[config.mk]
export PLATFORM = asap7
export DESIGN_NAME = dfh_csr_responder_flat
export DESIGN_NICKNAME = d
export VERILOG_FILES = /design/src/rtl/dfh_csr_responder_if.sv /design/src/rtl/dfh_csr_responder.sv /design/src/flat_wrapper.sv
export SDC_FILE = /design/constraint.sdc
export NUM_CORES = 1
export LEC_CHECK = 0
export ABC_AREA = 1
export BUFFER_PORTS_ARGS = -buffer_cell BUFx3_ASAP7_75t_R
export CAP_MARGIN = 20
export CORE_UTILIZATION = 30
export CORNER = TC
export CTS_CLUSTER_SIZE = 16
export DETAILED_ROUTE_END_ITERATION = 16
export REMOVE_ABC_BUFFERS = 1
export SLEW_MARGIN = 5
export SYNTH_ARGS = -nofsm -noshare
export SYNTH_HDL_FRONTEND = slang
export SYNTH_SLANG_ARGS = --single-unit
export TNS_END_PERCENT = 10
[constraint.sdc]
# times in ps, capacitances in fF
create_clock -name clk -period 390 [get_ports clk]
set_input_delay 58.5 -clock clk [delete_from_list [all_inputs] [get_ports clk]]
set_output_delay 58.5 -clock clk [all_outputs]
set_load 2 [all_outputs]
[src/rtl/dfh_csr_responder_if.sv]
// Request/completion bus between the PF/VF mux (master) and a DFH CSR endpoint (slave).
// One request slot with valid/ready; reads return in-order tagged completions.
interface dfh_csr_responder_if #(
    parameter int ADDR_W = 16
);
    logic              req_valid;
    logic              req_ready;
    logic              req_write;
    logic [ADDR_W-1:0] req_addr;
    logic [63:0]       req_wdata;
    logic [7:0]        req_wstrb;
    logic [7:0]        req_tag;

    logic              rsp_valid;
    logic              rsp_ready;
    logic [63:0]       rsp_data;
    logic [7:0]        rsp_tag;
    logic              rsp_unmapped;

    modport master (
        output req_valid, req_write, req_addr, req_wdata, req_wstrb, req_tag, rsp_ready,
        input  req_ready, rsp_valid, rsp_data, rsp_tag, rsp_unmapped
    );

    modport slave (
        input  req_valid, req_write, req_addr, req_wdata, req_wstrb, req_tag, rsp_ready,
        output req_ready, rsp_valid, rsp_data, rsp_tag, rsp_unmapped
    );
endinterface

[src/rtl/dfh_csr_responder.sv]
// DFH CSR endpoint: DFH header, GUID, scratch; DFH_CSR_ACCESS_CNT_EN adds read/write counters at CNT_ADDR.
// Read data one cycle after acceptance; req_ready = !rsp_valid || rsp_ready, writes posted.
module dfh_csr_responder #(
    parameter int                ADDR_W          = 16,
    parameter logic [127:0]      FEATURE_GUID    = 128'h0,
    parameter logic [11:0]       FEATURE_ID      = 12'h0,
    parameter logic [3:0]        FEATURE_REV     = 4'h0,
    parameter logic [3:0]        FEATURE_TYPE    = 4'h1,
    parameter logic [23:0]       NEXT_DFH_OFFSET = 24'h0,
    parameter bit                END_OF_LIST     = 1'b1,
    parameter logic [ADDR_W-1:0] SCRATCH_ADDR    = 'h100,
    parameter logic [ADDR_W-1:0] CNT_ADDR        = 'h38
) (
    input logic                clk,
    input logic                rst_n,
    dfh_csr_responder_if.slave bus
);

    typedef enum logic [0:0] {
        ST_IDLE = 1'b0,
        ST_RSP  = 1'b1
    } state_t;

    localparam logic [63:0] DFH_VAL = {FEATURE_TYPE, 19'b0, END_OF_LIST, NEXT_DFH_OFFSET,
                                       FEATURE_REV, FEATURE_ID};

    localparam logic [ADDR_W-4:0] W_DFH    = '0;
    localparam logic [ADDR_W-4:0] W_GUID_L = (ADDR_W-3)'(1);
    localparam logic [ADDR_W-4:0] W_GUID_H = (ADDR_W-3)'(2);
    localparam logic [ADDR_W-4:0] W_SCR    = SCRATCH_ADDR[ADDR_W-1:3];
    localparam logic [ADDR_W-4:0] W_CNT    = CNT_ADDR[ADDR_W-1:3];

    state_t            r_state;
    state_t            w_state_nxt;
    logic              r_live;
    logic              w_load;
    logic              w_req_ready;
    logic              w_acc;
    logic              w_rd_acc;
    logic              w_wr_acc;
    logic [ADDR_W-4:0] w_word;
    logic [63:0]       w_rd_data;
    logic              w_rd_unmapped;
    logic [63:0]       w_cnt_val;
    logic              w_cnt_mapped;
    logic [63:0]       r_scratch;
    logic [63:0]       r_rsp_data;
    logic [7:0]        r_rsp_tag;
    logic              r_rsp_unmapped;
    logic              w_unused_ok;

    // Byte offset within the 64-bit word carries no meaning for this register file.
    assign w_unused_ok = ^bus.req_addr[2:0];
    assign w_word      = bus.req_addr[ADDR_W-1:3];

    // r_live holds req_ready low until the first clock after reset release.
    always_ff @(posedge clk or negedge rst_n) begin
        if (!rst_n) begin
            r_live <= 1'b0;
        end else begin
            r_live <= 1'b1;
        end
    end

    assign w_req_ready = r_live && ((r_state == ST_IDLE) || bus.rsp_ready);
    assign w_acc       = bus.req_valid && w_req_ready;
    assign w_rd_acc    = w_acc && !bus.req_write;
    assign w_wr_acc    = w_acc && bus.req_write;

    always_ff @(posedge clk or negedge rst_n) begin
        if (!rst_n) begin
            r_state <= ST_IDLE;
        end else begin
            r_state <= w_state_nxt;
        end
    end

    always_comb begin
        w_state_nxt = r_state;
        w_load      = 1'b0;
        case (r_state)
            ST_IDLE: begin
                if (w_rd_acc) begin
                    w_state_nxt = ST_RSP;
                    w_load      = 1'b1;
                end
            end
            ST_RSP: begin
                if (bus.rsp_ready) begin
                    if (w_rd_acc) begin
                        w_state_nxt = ST_RSP;
                        w_load      = 1'b1;
                    end else begin
                        w_state_nxt = ST_IDLE;
                    end
                end
            end
            default: begin
                w_state_nxt = ST_IDLE;
            end
        endcase
    end

`ifdef DFH_CSR_ACCESS_CNT_EN
    logic [31:0] r_rd_cnt;
    logic [31:0] r_wr_cnt;
    logic        w_cnt_clr;

    assign w_cnt_clr = w_wr_acc && (w_word == W_CNT) && (bus.req_wstrb == 8'hFF)
                       && (bus.req_wdata == '1);

    // A clear takes priority over counting the clearing write itself.
    always_ff @(posedge clk or negedge rst_n) begin
        if (!rst_n) begin
            r_rd_cnt <= '0;
            r_wr_cnt <= '0;
        end else if (w_cnt_clr) begin
            r_rd_cnt <= '0;
            r_wr_cnt <= '0;
        end else begin
            if (w_rd_acc && (r_rd_cnt != '1)) begin
                r_rd_cnt <= r_rd_cnt + 32'd1;
            end
            if (w_wr_acc && (r_wr_cnt != '1)) begin
                r_wr_cnt <= r_wr_cnt + 32'd1;
            end
        end
    end

    assign w_cnt_val    = {r_rd_cnt, r_wr_cnt};
    assign w_cnt_mapped = 1'b1;
`else
    assign w_cnt_val    = '0;
    assign w_cnt_mapped = 1'b0;
`endif

    always_comb begin
        w_rd_data     = '0;
        w_rd_unmapped = 1'b0;
        if (w_word == W_DFH) begin
            w_rd_data = DFH_VAL;
        end else if (w_word == W_GUID_L) begin
            w_rd_data = FEATURE_GUID[63:0];
        end else if (w_word == W_GUID_H) begin
            w_rd_data = FEATURE_GUID[127:64];
        end else if (w_word == W_SCR) begin
            w_rd_data = r_scratch;
        end else if (w_word == W_CNT) begin
            w_rd_data     = w_cnt_val;
            w_rd_unmapped = !w_cnt_mapped;
        end else begin
            w_rd_unmapped = 1'b1;
        end
    end

    always_ff @(posedge clk or negedge rst_n) begin
        if (!rst_n) begin
            r_scratch <= '0;
        end else if (w_wr_acc && (w_word == W_SCR)) begin
            for (int i = 0; i < 8; i++) begin
                if (bus.req_wstrb[i]) begin
                    r_scratch[8*i +: 8] <= bus.req_wdata[8*i +: 8];
                end
            end
        end
    end

    // Response registers reload only on an accepted read, so they hold during a stall.
    always_ff @(posedge clk or negedge rst_n) begin
        if (!rst_n) begin
            r_rsp_data     <= '0;
            r_rsp_tag      <= '0;
            r_rsp_unmapped <= 1'b0;
        end else if (w_load) begin
            r_rsp_data     <= w_rd_data;
            r_rsp_tag      <= bus.req_tag;
            r_rsp_unmapped <= w_rd_unmapped;
        end
    end

    assign bus.req_ready    = w_req_ready;
    assign bus.rsp_valid    = (r_state == ST_RSP);
    assign bus.rsp_data     = r_rsp_data;
    assign bus.rsp_tag      = r_rsp_tag;
    assign bus.rsp_unmapped = r_rsp_unmapped;

endmodule

[src/flat_wrapper.sv]
// flat-port wrapper written by rule: the top's interface ports become plain ports
module dfh_csr_responder_flat 
#(
    parameter int                ADDR_W          = 16,
    parameter logic [127:0]      FEATURE_GUID    = 128'h0,
    parameter logic [11:0]       FEATURE_ID      = 12'h0,
    parameter logic [3:0]        FEATURE_REV     = 4'h0,
    parameter logic [3:0]        FEATURE_TYPE    = 4'h1,
    parameter logic [23:0]       NEXT_DFH_OFFSET = 24'h0,
    parameter bit                END_OF_LIST     = 1'b1,
    parameter logic [ADDR_W-1:0] SCRATCH_ADDR    = 'h100,
    parameter logic [ADDR_W-1:0] CNT_ADDR        = 'h38
)
  (clk, rst_n, bus_req_valid, bus_req_write, bus_req_addr, bus_req_wdata, bus_req_wstrb, bus_req_tag, bus_rsp_ready, bus_req_ready, bus_rsp_valid, bus_rsp_data, bus_rsp_tag, bus_rsp_unmapped);
  dfh_csr_responder_if #(.ADDR_W(ADDR_W)) bus_i ();
  input logic clk;
  input logic rst_n;
  input wire logic [$bits(bus_i.req_valid)-1:0] bus_req_valid;
  input wire logic [$bits(bus_i.req_write)-1:0] bus_req_write;
  input wire logic [$bits(bus_i.req_addr)-1:0] bus_req_addr;
  input wire logic [$bits(bus_i.req_wdata)-1:0] bus_req_wdata;
  input wire logic [$bits(bus_i.req_wstrb)-1:0] bus_req_wstrb;
  input wire logic [$bits(bus_i.req_tag)-1:0] bus_req_tag;
  input wire logic [$bits(bus_i.rsp_ready)-1:0] bus_rsp_ready;
  output wire logic [$bits(bus_i.req_ready)-1:0] bus_req_ready;
  output wire logic [$bits(bus_i.rsp_valid)-1:0] bus_rsp_valid;
  output wire logic [$bits(bus_i.rsp_data)-1:0] bus_rsp_data;
  output wire logic [$bits(bus_i.rsp_tag)-1:0] bus_rsp_tag;
  output wire logic [$bits(bus_i.rsp_unmapped)-1:0] bus_rsp_unmapped;
  assign bus_i.req_valid = bus_req_valid;
  assign bus_i.req_write = bus_req_write;
  assign bus_i.req_addr = bus_req_addr;
  assign bus_i.req_wdata = bus_req_wdata;
  assign bus_i.req_wstrb = bus_req_wstrb;
  assign bus_i.req_tag = bus_req_tag;
  assign bus_i.rsp_ready = bus_rsp_ready;
  assign bus_req_ready = bus_i.req_ready;
  assign bus_rsp_valid = bus_i.rsp_valid;
  assign bus_rsp_data = bus_i.rsp_data;
  assign bus_rsp_tag = bus_i.rsp_tag;
  assign bus_rsp_unmapped = bus_i.rsp_unmapped;
  dfh_csr_responder #(.ADDR_W(ADDR_W), .FEATURE_GUID(FEATURE_GUID), .FEATURE_ID(FEATURE_ID), .FEATURE_REV(FEATURE_REV), .FEATURE_TYPE(FEATURE_TYPE), .NEXT_DFH_OFFSET(NEXT_DFH_OFFSET), .END_OF_LIST(END_OF_LIST), .SCRATCH_ADDR(SCRATCH_ADDR), .CNT_ADDR(CNT_ADDR)) u_core (.clk(clk), .rst_n(rst_n), .bus(bus_i));
endmodule
==> impl_metrics.csv, run 1 <==
group,metric,value,unit
global_routing,gr-total-overflow,0,
detailed_routing,route.m3.wl,1048,um
clocking,clk_path_buf_depth,2,
global_routing,grt_pass1_vias,7029,
worst_setup_path,critical_path.most_common_cell,"OAI21x1",
timing,rsz0062_at_grt,"false",
detailed_routing,wl,2274,um
clocking,cts_inserted_buffers,17,
worst_setup_path,crit_buf_inv,2,
clocking,hold_buffers,69,
logic_synthesis,synthFlopType,"DFFASRHQNx1",
timing,fmaxAchievable,2958,MHz
logic_synthesis,syn_inst,701,
placed_design,place_area,129.5,um^2
timing,fin_tns_setup,0,ps
timing,skew,5.176,ps
hold_path,hp-class,"in2reg",
placed_design,pre_cts_slack,56.87,ps
floorplan,die_area,434.3,um^2
clocking,cts_tree,"done",
worst_setup_path,criticalPathCategory,"reg2reg",
detailed_routing,wl_m4,202,um
flow_run,drv_cap,0,
worst_setup_path,arrival,403,ps
timing,fin_crit_sh,86.69,%
logic_synthesis,synth_cell_types,22,
detailed_routing,via_count,7262,
finish,stdcell_area,140.2,um^2
finish,num-fill-cells,1752,
worst_setup_path,crit_family,"buffers and inverters",
finish,syn_to_final_growth,31.63,%
detailed_routing,wire_per_inst,1.838,um
clocking,cts_sinks,139,
logic_synthesis,ys_ff_latch,139,
detailed_routing,drt-pass1-iter-count,4,
logic_synthesis,syn_area_per_cell,0.1519,um^2
worst_setup_path,path_cells,"OAI21x1 > NOR2x1 > NAND2x2 > INVx4 > BUFx3 > OAI21x1 > OA21x2",
worst_setup_path,start_kind,"flop",
run_status,status,"completed",
worst_setup_path,crit_path_top_delay_cell,"DFFASRHQNx1",
worst_setup_path,cp-end-kind,"flop",
finish,drive_gt1_share,33.85,%
detailed_routing,post-route-drc-count,0,
clocking,clock_latency,85,ps
logic_synthesis,yosys_warnings,1,
timing,worstMarginPinSlew,165.9,ps
timing,timing_hold_violations_final,0,
pwr,ir_worst_vdd,2.995,mV
timing,hold_ws,7.241,ps
timing,period_needed,338.1,ps
timing,setup_viol,0,
placed_design,gp_congestion,0.5347,
floorplan,io_pins,176,
placed_design,io_buffers,172,
clocking,ctsResizeCount,0,
placed_design,hpwlAfterDp,1555,um
detailed_routing,vias_per_cell,5.871,
global_routing,grt_pass1_wl,3621,um
floorplan,die_h,20.84,um
pwr,p_per_area,7329,nW/um^2
detailed_routing,highest_layer,"M5",
timing,slew_violations,0,
finish,final_util,40.03,%
worst_setup_path,cpPeakStageDelay,72,ps
pwr,p_leak,99.20,nW
logic_synthesis,syn-cell-area,106.5,um^2
clocking,clk_pin_slew,17,ps
logic_synthesis,synth-seq-area-share,49.49,%
finish,fin_nets,1187,
finish,n_antenna_cell,0,
floorplan,core_area,350.1,um^2
clocking,cts_setup_buffers,0,
floorplan,placementRows,69,
clocking,cts_root_buffer,"BUFx4",
detailed_routing,drt-m2-wl,951,um
floorplan,initial_core_util,30.41,%
timing,final.setup.worst_slack,51.91,ps
global_routing,grt_max_degree,72,
global_routing,grtUsageTotal,6.607,%
floorplan,die_w,20.84,um
clocking,htree_levels,4,
worst_setup_path,cp_data_required_time,455,ps
detailed_routing,ant_nets,0,
detailed_routing,dr.first_iter.drc_count,115,
placed_design,dp_cells,1129,
pwr,finalPower,1.027,mW
timing,slew_headroom,48.15,%
finish,layout.cells.non_filler,1237,
worst_setup_path,path_max_fanout,32,
logic_synthesis,synthArstFlopShare,100.0,%
logic make-up after synthesis:
| kind of cell | after synthesis | share of synthesized area, % |
|---|---|---|
| AOI/OAI and AO/OA | 202 | 21.11 |
| DFF | 139 | 49.49 |
| and+or+nand+nor | 161 | 18.40 |
| buffers and inverters | 198 | 10.95 |
| other | 1 | 0.04108 |
registers in the layout, summed over array words and instances (netlist names):
register and count:
u_core.bus.rsp_data 64, u_core.bus.rsp_tag 8, u_core.bus.rsp_unmapped 1, u_core.bus.rsp_valid 1, u_core.r_live 1, u_core.r_scratch 64
area by class of cell:
cell class	count	area, um^2	share of cell area [%]
clock buffers	20	3.849	2.746
clock inverters	12	1.268	0.9050
inverters	157	6.955	4.962
multi-input cells	363	42.08	30.02
flip-flops and latches	139	52.69	37.59
well taps	138	4.024	2.871
tie cells	140	6.124	4.369
repair buffers	268	23.17	16.53
metal layers:
metal | up-vias | global-route usage [%]
M5 | 0 | 1.800
M6 | 0 | 0
M3 | 340 | 12.34
M2 | 4015 | 15.55
M4 | 79 | 2.824
M7 | - | 0
M1 | 2828 | -
synth_stat cells, drive strengths merged, types with 4 or more instances:
cell type  instances  area [um^2]
AO21               8       0.6998
OA21              62        6.328
AND3              11       0.9623
INV              157        6.926
AOI21             65        7.582
BUF               41        4.739
NOR3              65        10.42
NAND3              4       0.7727
DFFASRHQN        139        52.69
NAND2              7       0.7873
OAI21             65        7.582
NOR2              74        6.648
power by group:
| group | switching (mW) | internal, mW |
|---|---|---|
| clock | 0.184 | 0.218 |
| combinational | 0.131 | 0.129 |
| sequential | 0.0129 | 0.352 |
placed cells by master, fill, tap and decap left out, types with 2 or more instances in the layout:
cell	synthesis	routed
AND3x1	11	11
AO21x1	8	8
AOI21x1	65	65
AOI22x1	2	2
BUFx10	0	19
BUFx2	25	77
BUFx3	2	178
BUFx4	0	2
BUFx6f	8	12
DFFASRHQNx1	139	139
INVx1	154	154
INVx3	1	6
INVx4	0	4
INVx5	0	2
NAND2x1	4	4
NAND2x2	3	3
NAND3x1	3	3
NOR2x1	71	71
NOR2x2	3	3
NOR3x1	65	65
OA21x2	62	62
OAI21x1	65	65
TIEHIx1	1	140
worst register-to-register path, stage delays in order, from the launching register on:
cell and delay, ps:
DFFASRHQNx1 72, OAI21x1 31, NOR2x1 44, NAND2x2 30
INVx4 37, BUFx3 62, OAI21x1 17, OA21x2 24
worst paths after layout:
kind / slack, ps / endpoint / depth (start not counted) / start
max: 52 / u_core.bus.rsp_data[5] / 7 / u_core.bus.rsp_valid
min: 7 / u_core.r_scratch[16] / 3 / bus_req_wstrb[2]
max reg2reg: 52 / u_core.bus.rsp_data[5] / 7 / u_core.bus.rsp_valid
min reg2reg: 59 / u_core.bus.rsp_data[40] / 1 / u_core.bus.rsp_data[40]
max in group asynchronous: 310 / u_core.bus.rsp_data[1] / 3 / rst_n
min in group asynchronous: 9 / u_core.bus.rsp_data[41] / 3 / rst_n
Note: power is estimated with default switching activity, not from simulation.
==> inputs of run 2 (changes only) <==
--- a/config.mk
+++ b/config.mk
@@ -5,11 +5,12 @@
 export SDC_FILE = /design/constraint.sdc
 export NUM_CORES = 1
 export LEC_CHECK = 0
-export ABC_AREA = 1
+export ABC_AREA = 0
 export BUFFER_PORTS_ARGS = -buffer_cell BUFx3_ASAP7_75t_R
 export CAP_MARGIN = 20
 export CORE_UTILIZATION = 30
 export CORNER = TC
+export CTS_CLUSTER_DIAMETER = 30
 export CTS_CLUSTER_SIZE = 16
 export DETAILED_ROUTE_END_ITERATION = 16
 export REMOVE_ABC_BUFFERS = 1
==> impl_metrics.csv, run 2 <==
group,metric,value,unit
run_status,status,"completed",
floorplan,die_h,19.61,um
clocking,clk_pin_slew,16,ps
worst_setup_path,cp_data_required_time,332,ps
logic_synthesis,synth_cell_types,23,
finish,fin_nets,986,
timing,period_needed,291.7,ps
finish,final_cell_mix,"BUFx3 (177), INVx1 (150), TIEHIx1 (140)",
global_routing,grt_pass1_vias,6281,
logic_synthesis,synthArstFlopShare,100.0,%
worst_setup_path,crit_path_top_delay_cell,"DFFASRHQNx1",
floorplan,core_area,303.3,um^2
finish,syn_to_final_growth,29.26,%
pwr,p_per_area,6196,nW/um^2
timing,final.setup.worst_slack,98.27,ps
detailed_routing,via_count,6632,
placed_design,pre_cts_slack,52.03,ps
timing,rsz0062_at_grt,"false",
clocking,cts_tree,"done",
detailed_routing,highest_layer,"M5",
floorplan,die_w,19.61,um
logic_synthesis,syn_inst,572,
pwr,ir_worst_vdd,2.396,mV
logic_synthesis,synthTopCellsByArea,"DFFASRHQNx1 (57%), OAI22x1 (9.7%), OR4x1 (8.2%)",
worst_setup_path,crit_buf_inv,1,
finish,layout.cells.non_filler,1026,
detailed_routing,vias_per_cell,6.464,
hold_path,hp-class,"in2async",
timing,setup_viol,0,
logic_synthesis,ys_ff_latch,139,
floorplan,die_area,384.5,um^2
global_routing,grtUsageTotal,7.132,%
clocking,cts_root_buffer,"BUFx4",
timing,skew,7.839,ps
timing,slew_violations,0,
finish,drive_gt1_share,34.41,%
global_routing,grt_pass1_wl,3389,um
detailed_routing,wl_m4,224,um
timing,worstMarginPinSlew,181.2,ps
finish,n_antenna_cell,0,
detailed_routing,wire_per_inst,2.184,um
placed_design,dp_cells,988,
detailed_routing,dr.first_iter.drc_count,161,
placed_design,gp_congestion,0.5164,
finish,multiInputGateArea,29.29,um^2
detailed_routing,post-route-drc-count,0,
detailed_routing,drt-m2-wl,872,um
worst_setup_path,criticalPathCategory,"reg2out",
logic_synthesis,synthFlopType,"DFFASRHQNx1",
worst_setup_path,r2r_cells,5,
clocking,clk_path_buf_depth,2,
timing,fmaxAchievable,3428,MHz
logic_synthesis,syn_area_per_cell,0.1626,um^2
worst_setup_path,r2r_start,"u_core.bus.rsp_valid",
finish,num-fill-cells,1569,
worst_setup_path,worstReg2RegEnd,"u_core.bus.rsp_data[36]",
logic_synthesis,synthTopCellsByCount,"INVx1 (150), DFFASRHQNx1 (139), OR4x1 (75), OA21x2 (66), OAI22x1 (62)",
logic_synthesis,synth_top_area_share,56.65,%
clocking,cts_inserted_buffers,17,
logic_synthesis,yosysMostFrequentCell,"INVx1",
global_routing,grt_max_degree,67,
worst_setup_path,path_max_fanout,4,
clocking,clock_latency,87,ps
floorplan,placementRows,64,
placed_design,hpwlAfterDp,1537,um
detailed_routing,drt-pass1-iter-count,4,
flow_run,drv_cap,0,
global_routing,gr-total-overflow,0,
detailed_routing,wl,2241,um
worst_setup_path,cpPeakStageDelay,68,ps
detailed_routing,route.m3.wl,1038,um
logic_synthesis,yosys_warnings,1,
clocking,htree_levels,4,
detailed_routing,ant_nets,0,
worst_setup_path,ff2ff_setup_slack,103,ps
finish,layout_commonest_cell,"BUFx3",
clocking,ctsResizeCount,0,
worst_setup_path,arrival,233,ps
worst_setup_path,crit_family,"flip-flops",
timing,fin_crit_sh,74.80,%
floorplan,io_pins,176,
pwr,p_leak,91.56,nW
timing,timing_hold_violations_final,0,
timing,slew_headroom,43.37,%
logic_synthesis,synth-seq-area-share,56.65,%
logic_synthesis,syn-cell-area,93.02,um^2
worst_setup_path,path_cells,"OR2x2 > AND2x2 > BUFx3",
placed_design,io_buffers,172,
floorplan,initial_core_util,30.67,%
worst_setup_path,cp-end-kind,"output pin",
finish,regArea,52.69,um^2
clocking,cts_sinks,139,
worst_setup_path,start_kind,"flop",
logic_synthesis,synth.largest_area_cell,"DFFASRHQNx1",
==> run 2: what timing repair did <==
action                                 in CTS  in global routing
endpoints found under the hold margin       1                  5
setup buffers                               0                  0
hold buffers                                1                  5
==> run 2: cell families (layout without fill, tap and decap cells) <==
family                     Yosys count  count (layout)  synth area share [%]
other                                1             140               0.04702
and+or+nand+nor                    109             109                 13.32
adders and majority gates            1               1                0.1411
DFF                                139             139                 56.65
buffers and inverters              184             371                 11.82
AOI/OAI and AO/OA                  138             138                 18.03
==> run 2: area by class of cell <==
| type | count | share of cell area, % |
|---|---|---|
| tie cells | 140 | 5.093 |
| multi-input cells | 248 | 24.36 |
| clock buffers | 23 | 3.504 |
| flip-flops and latches | 139 | 43.82 |
| inverters | 150 | 5.457 |
| well taps | 128 | 3.104 |
| clock inverters | 9 | 0.6305 |
| repair buffers | 189 | 14.03 |
==> run 2: how the worst max path moves through the flow <==
stage	startpoint	slack [ps]	cells past startpoint	endpoint
6_report	u_core.bus.rsp_valid	98	3	bus_req_ready
2_1_floorplan	u_core.bus.rsp_valid	-165	4	u_core.bus.rsp_tag[0]
5_1_grt	u_core.bus.rsp_valid	88	3	bus_req_ready
4_1_cts	u_core.bus.rsp_valid	98	3	bus_req_ready
3_3_place_gp	bus_req_addr[14]	55	6	u_core.bus.rsp_data[32]
3_5_place_dp	bus_req_addr[14]	52	6	u_core.bus.rsp_data[49]
==> run 2: per-stage QoR <==
| stage | util [%] | instance area [um^2] | TNS, ps | hold WS, ps | total power, mW |
|---|---|---|---|---|---|
| 2_1_floorplan | - | 94.67 | -10658 | 37.34 | 0.2944 |
| 3_3_place_gp | 37.87 | 114.8 | 0 | 56.21 | 0.3467 |
| 3_5_place_dp | 37.87 | 114.8 | 0 | 56.72 | 0.3469 |
| 4_1_cts | 39.53 | 119.9 | 0 | 0.4146 | 0.7520 |
| 5_1_grt | 39.65 | 120.2 | 0 | 0.05074 | 0.7710 |
| 6_report | 39.65 | 120.2 | 0 | 6.717 | 0.7450 |
==> run 2: report_power, final <==
| group | internal [mW] | leakage, nW | switching [mW] |
|---|---|---|---|
| clock network | 0.229 | 6.99 | 0.175 |
| logic | 0.0385 | 64.7 | 0.0508 |
| registers | 0.248 | 19.9 | 0.00380 |
| total | 0.516 | 91.6 | 0.229 |
==> run 2: metal layers <==
| metal | vias up | GRT usage [%] |
|---|---|---|
| M2 | 3720 | 15.91 |
| M1 | 2417 | - |
| M6 | 0 | 0 |
| M4 | 100 | 3.286 |
| M7 | - | 0 |
| M5 | 0 | 2.552 |
| M3 | 395 | 13.42 |
==> run 2: worst register-to-register path: stages, from the launching register on <==
cell and delay [ps]:
DFFASRHQNx1 65, NOR2x1 21, OR4x1 43, OR3x1 36
BUFx6f 34, OAI22x1 58
==> inputs of run 3 (changes only) <==
--- a/config.mk
+++ b/config.mk
@@ -5,7 +5,7 @@
 export SDC_FILE = /design/constraint.sdc
 export NUM_CORES = 1
 export LEC_CHECK = 0
-export ABC_AREA = 0
+export ABC_AREA = 1
 export BUFFER_PORTS_ARGS = -buffer_cell BUFx3_ASAP7_75t_R
 export CAP_MARGIN = 20
 export CORE_UTILIZATION = 30
==> constraint.sdc (replaced) <==
# times in ps, capacitances in fF
create_clock -name clk -period 290 [get_ports clk]
set_input_delay 43.5 -clock clk [delete_from_list [all_inputs] [get_ports clk]]
set_output_delay 43.5 -clock clk [all_outputs]
set_load 2 [all_outputs]
==> impl_metrics.csv, run 3 (synthesis results as in run 1) <==
group,metric,value,unit
timing,worstMarginPinSlew,154.7,ps
detailed_routing,vias_per_cell,5.747,
detailed_routing,wire_per_inst,1.780,um
floorplan,die_area,434.3,um^2
placed_design,pre_cts_slack,5.121,ps
finish,layout_commonest_cell,"BUFx3",
global_routing,grt_pass1_wl,3785,um
finish,drive_gt1_share,39.06,%
timing,hold_ws,7.830,ps
clocking,clk_path_buf_depth,2,
worst_setup_path,cp_data_required_time,355,ps
timing,rsz0062_at_grt,"true",
flow_run,drv_cap,0,
finish,n_antenna_cell,0,
finish,num-fill-cells,1735,
timing,skew,5.144,ps
clocking,cts_tree,"done",
floorplan,core_area,350.1,um^2
hold_path,hp-class,"in2reg",
finish,final_util,42.21,%
floorplan,die_w,20.84,um
floorplan,die_h,20.84,um
timing,fin_tns_setup,0,ps
detailed_routing,drt-pass1-iter-count,2,
timing,fmaxAchievable,3564,MHz
detailed_routing,post-route-drc-count,0,
timing,setup_viol,0,
timing,period_needed,280.6,ps
floorplan,initial_core_util,30.41,%
worst_setup_path,path_max_fanout,12,
floorplan,placementRows,69,
placed_design,place_area,130.5,um^2
global_routing,grt_max_degree,64,
finish,stdcell_area,147.8,um^2
worst_setup_path,start_kind,"flop",
clocking,cts_root_buffer,"BUFx4",
hold_path,min_delay_path_depth,4,
detailed_routing,ant_nets,0,
detailed_routing,dr.first_iter.drc_count,131,
worst_setup_path,arrival,346,ps
detailed_routing,wl,2369,um
placed_design,hpwlAfterDp,1612,um
timing,fin_crit_sh,96.75,%
run_status,status,"completed",
clocking,htree_levels,4,
floorplan,io_pins,176,
placed_design,gp_congestion,0.5353,
timing,timing_hold_violations_final,0,
timing,slew_headroom,51.67,%
worst_setup_path,ff2ff_setup_slack,9,ps
pwr,p_leak,109.2,nW
pwr,p_per_area,9772,nW/um^2
timing,slew_violations,0,
timing,final.setup.worst_slack,9.413,ps
pwr,ir_worst_vdd,3.605,mV
worst_setup_path,r2r_cells,7,
clocking,clk_pin_slew,15,ps
finish,fin_nets,1281,
clocking,clock_latency,85,ps
worst_setup_path,criticalPathCategory,"reg2reg",
finish,final_cell_mix,"BUFx3 (188), BUFx2 (161), INVx1 (154)",
global_routing,grtUsageTotal,6.896,%
clocking,cts_sinks,139,
worst_setup_path,cp-end-kind,"flop",
global_routing,gr-total-overflow,0,
finish,syn_to_final_growth,38.79,%
clocking,cts_inserted_buffers,17,
detailed_routing,via_count,7649,
global_routing,grt_pass1_vias,7484,
placed_design,io_buffers,172,
[run 3: critical path, cell delays in order (launching register included)]
cell	delay [ps]
DFFASRHQNx1	68
OAI21x1	30
NOR3x1	30
NAND3x2	37
BUFx6f	37
NOR3x1	20
NOR2x1	14
BUFx2	19
[run 3: area by class of cell]
cell class / count / area, um^2 / area share [%]
Sequential cell: 139 / 52.69 / 35.66
Clock inverter: 7 / 0.5832 / 0.3946
Inverter: 157 / 6.955 / 4.706
Tap cell: 138 / 4.024 / 2.723
Clock buffer: 25 / 4.811 / 3.256
Timing Repair Buffer: 362 / 30.52 / 20.65
Multi-Input combinational cell: 363 / 42.08 / 28.47
Tie cell: 140 / 6.124 / 4.144
[run 3: metal layers]
layer / global-route usage, % / up-vias / share of wire (%) / wire length (um)
M1: - / 3016 / - / -
M2: 16.55 / 4216 / 43 / 1013
M3: 12.78 / 328 / 45 / 1077
M4: 2.518 / 89 / 8.5 / 201
M5: 2.109 / 0 / 3.3 / 77
M6: 0 / 0 / 0 / 0
M7: 0 / - / 0 / 0
[run 3: repair_timing]
item,in CTS,in global routing
resized for setup,0,1
hold endpoints to repair,105,0
hold buffers,160,0
setup buffers,0,2
endpoints found under the setup margin,0,24
[run 3: path summary, 6_finish.rpt]
| path | from | endpoint |
|---|---|---|
| hold reg to reg | u_core.bus.rsp_data[60] | u_core.bus.rsp_data[60] |
| setup reg to reg | u_core.bus.rsp_valid | u_core.r_scratch[33] |
| max in group asynchronous | rst_n | u_core.r_scratch[45] |
| setup / recovery | u_core.bus.rsp_valid | u_core.r_scratch[33] |
| min in group asynchronous | rst_n | u_core.bus.rsp_data[0] |
| hold / removal | bus_req_tag[2] | u_core.bus.rsp_tag[2] |
[run 3: metrics by stage]
| step | std cells | total power, mW |
|---|---|---|
| 3_5_place_dp | 1137 | 0.8364 |
| 5_1_grt | 1331 | 1.498 |
| 2_1_floorplan | 799 | 0.6785 |
| 3_3_place_gp | 1137 | 0.8356 |
| 4_1_cts | 1329 | 1.459 |
| 6_report | 1331 | 1.444 |
[run 3: power by group]
group | internal [mW] | total (mW) | switching (mW)
clock network | 0.349 | 0.584 | 0.235
logic | 0.187 | 0.369 | 0.181
registers | 0.474 | 0.491 | 0.0174
total | 1.01 | 1.44 | 0.433
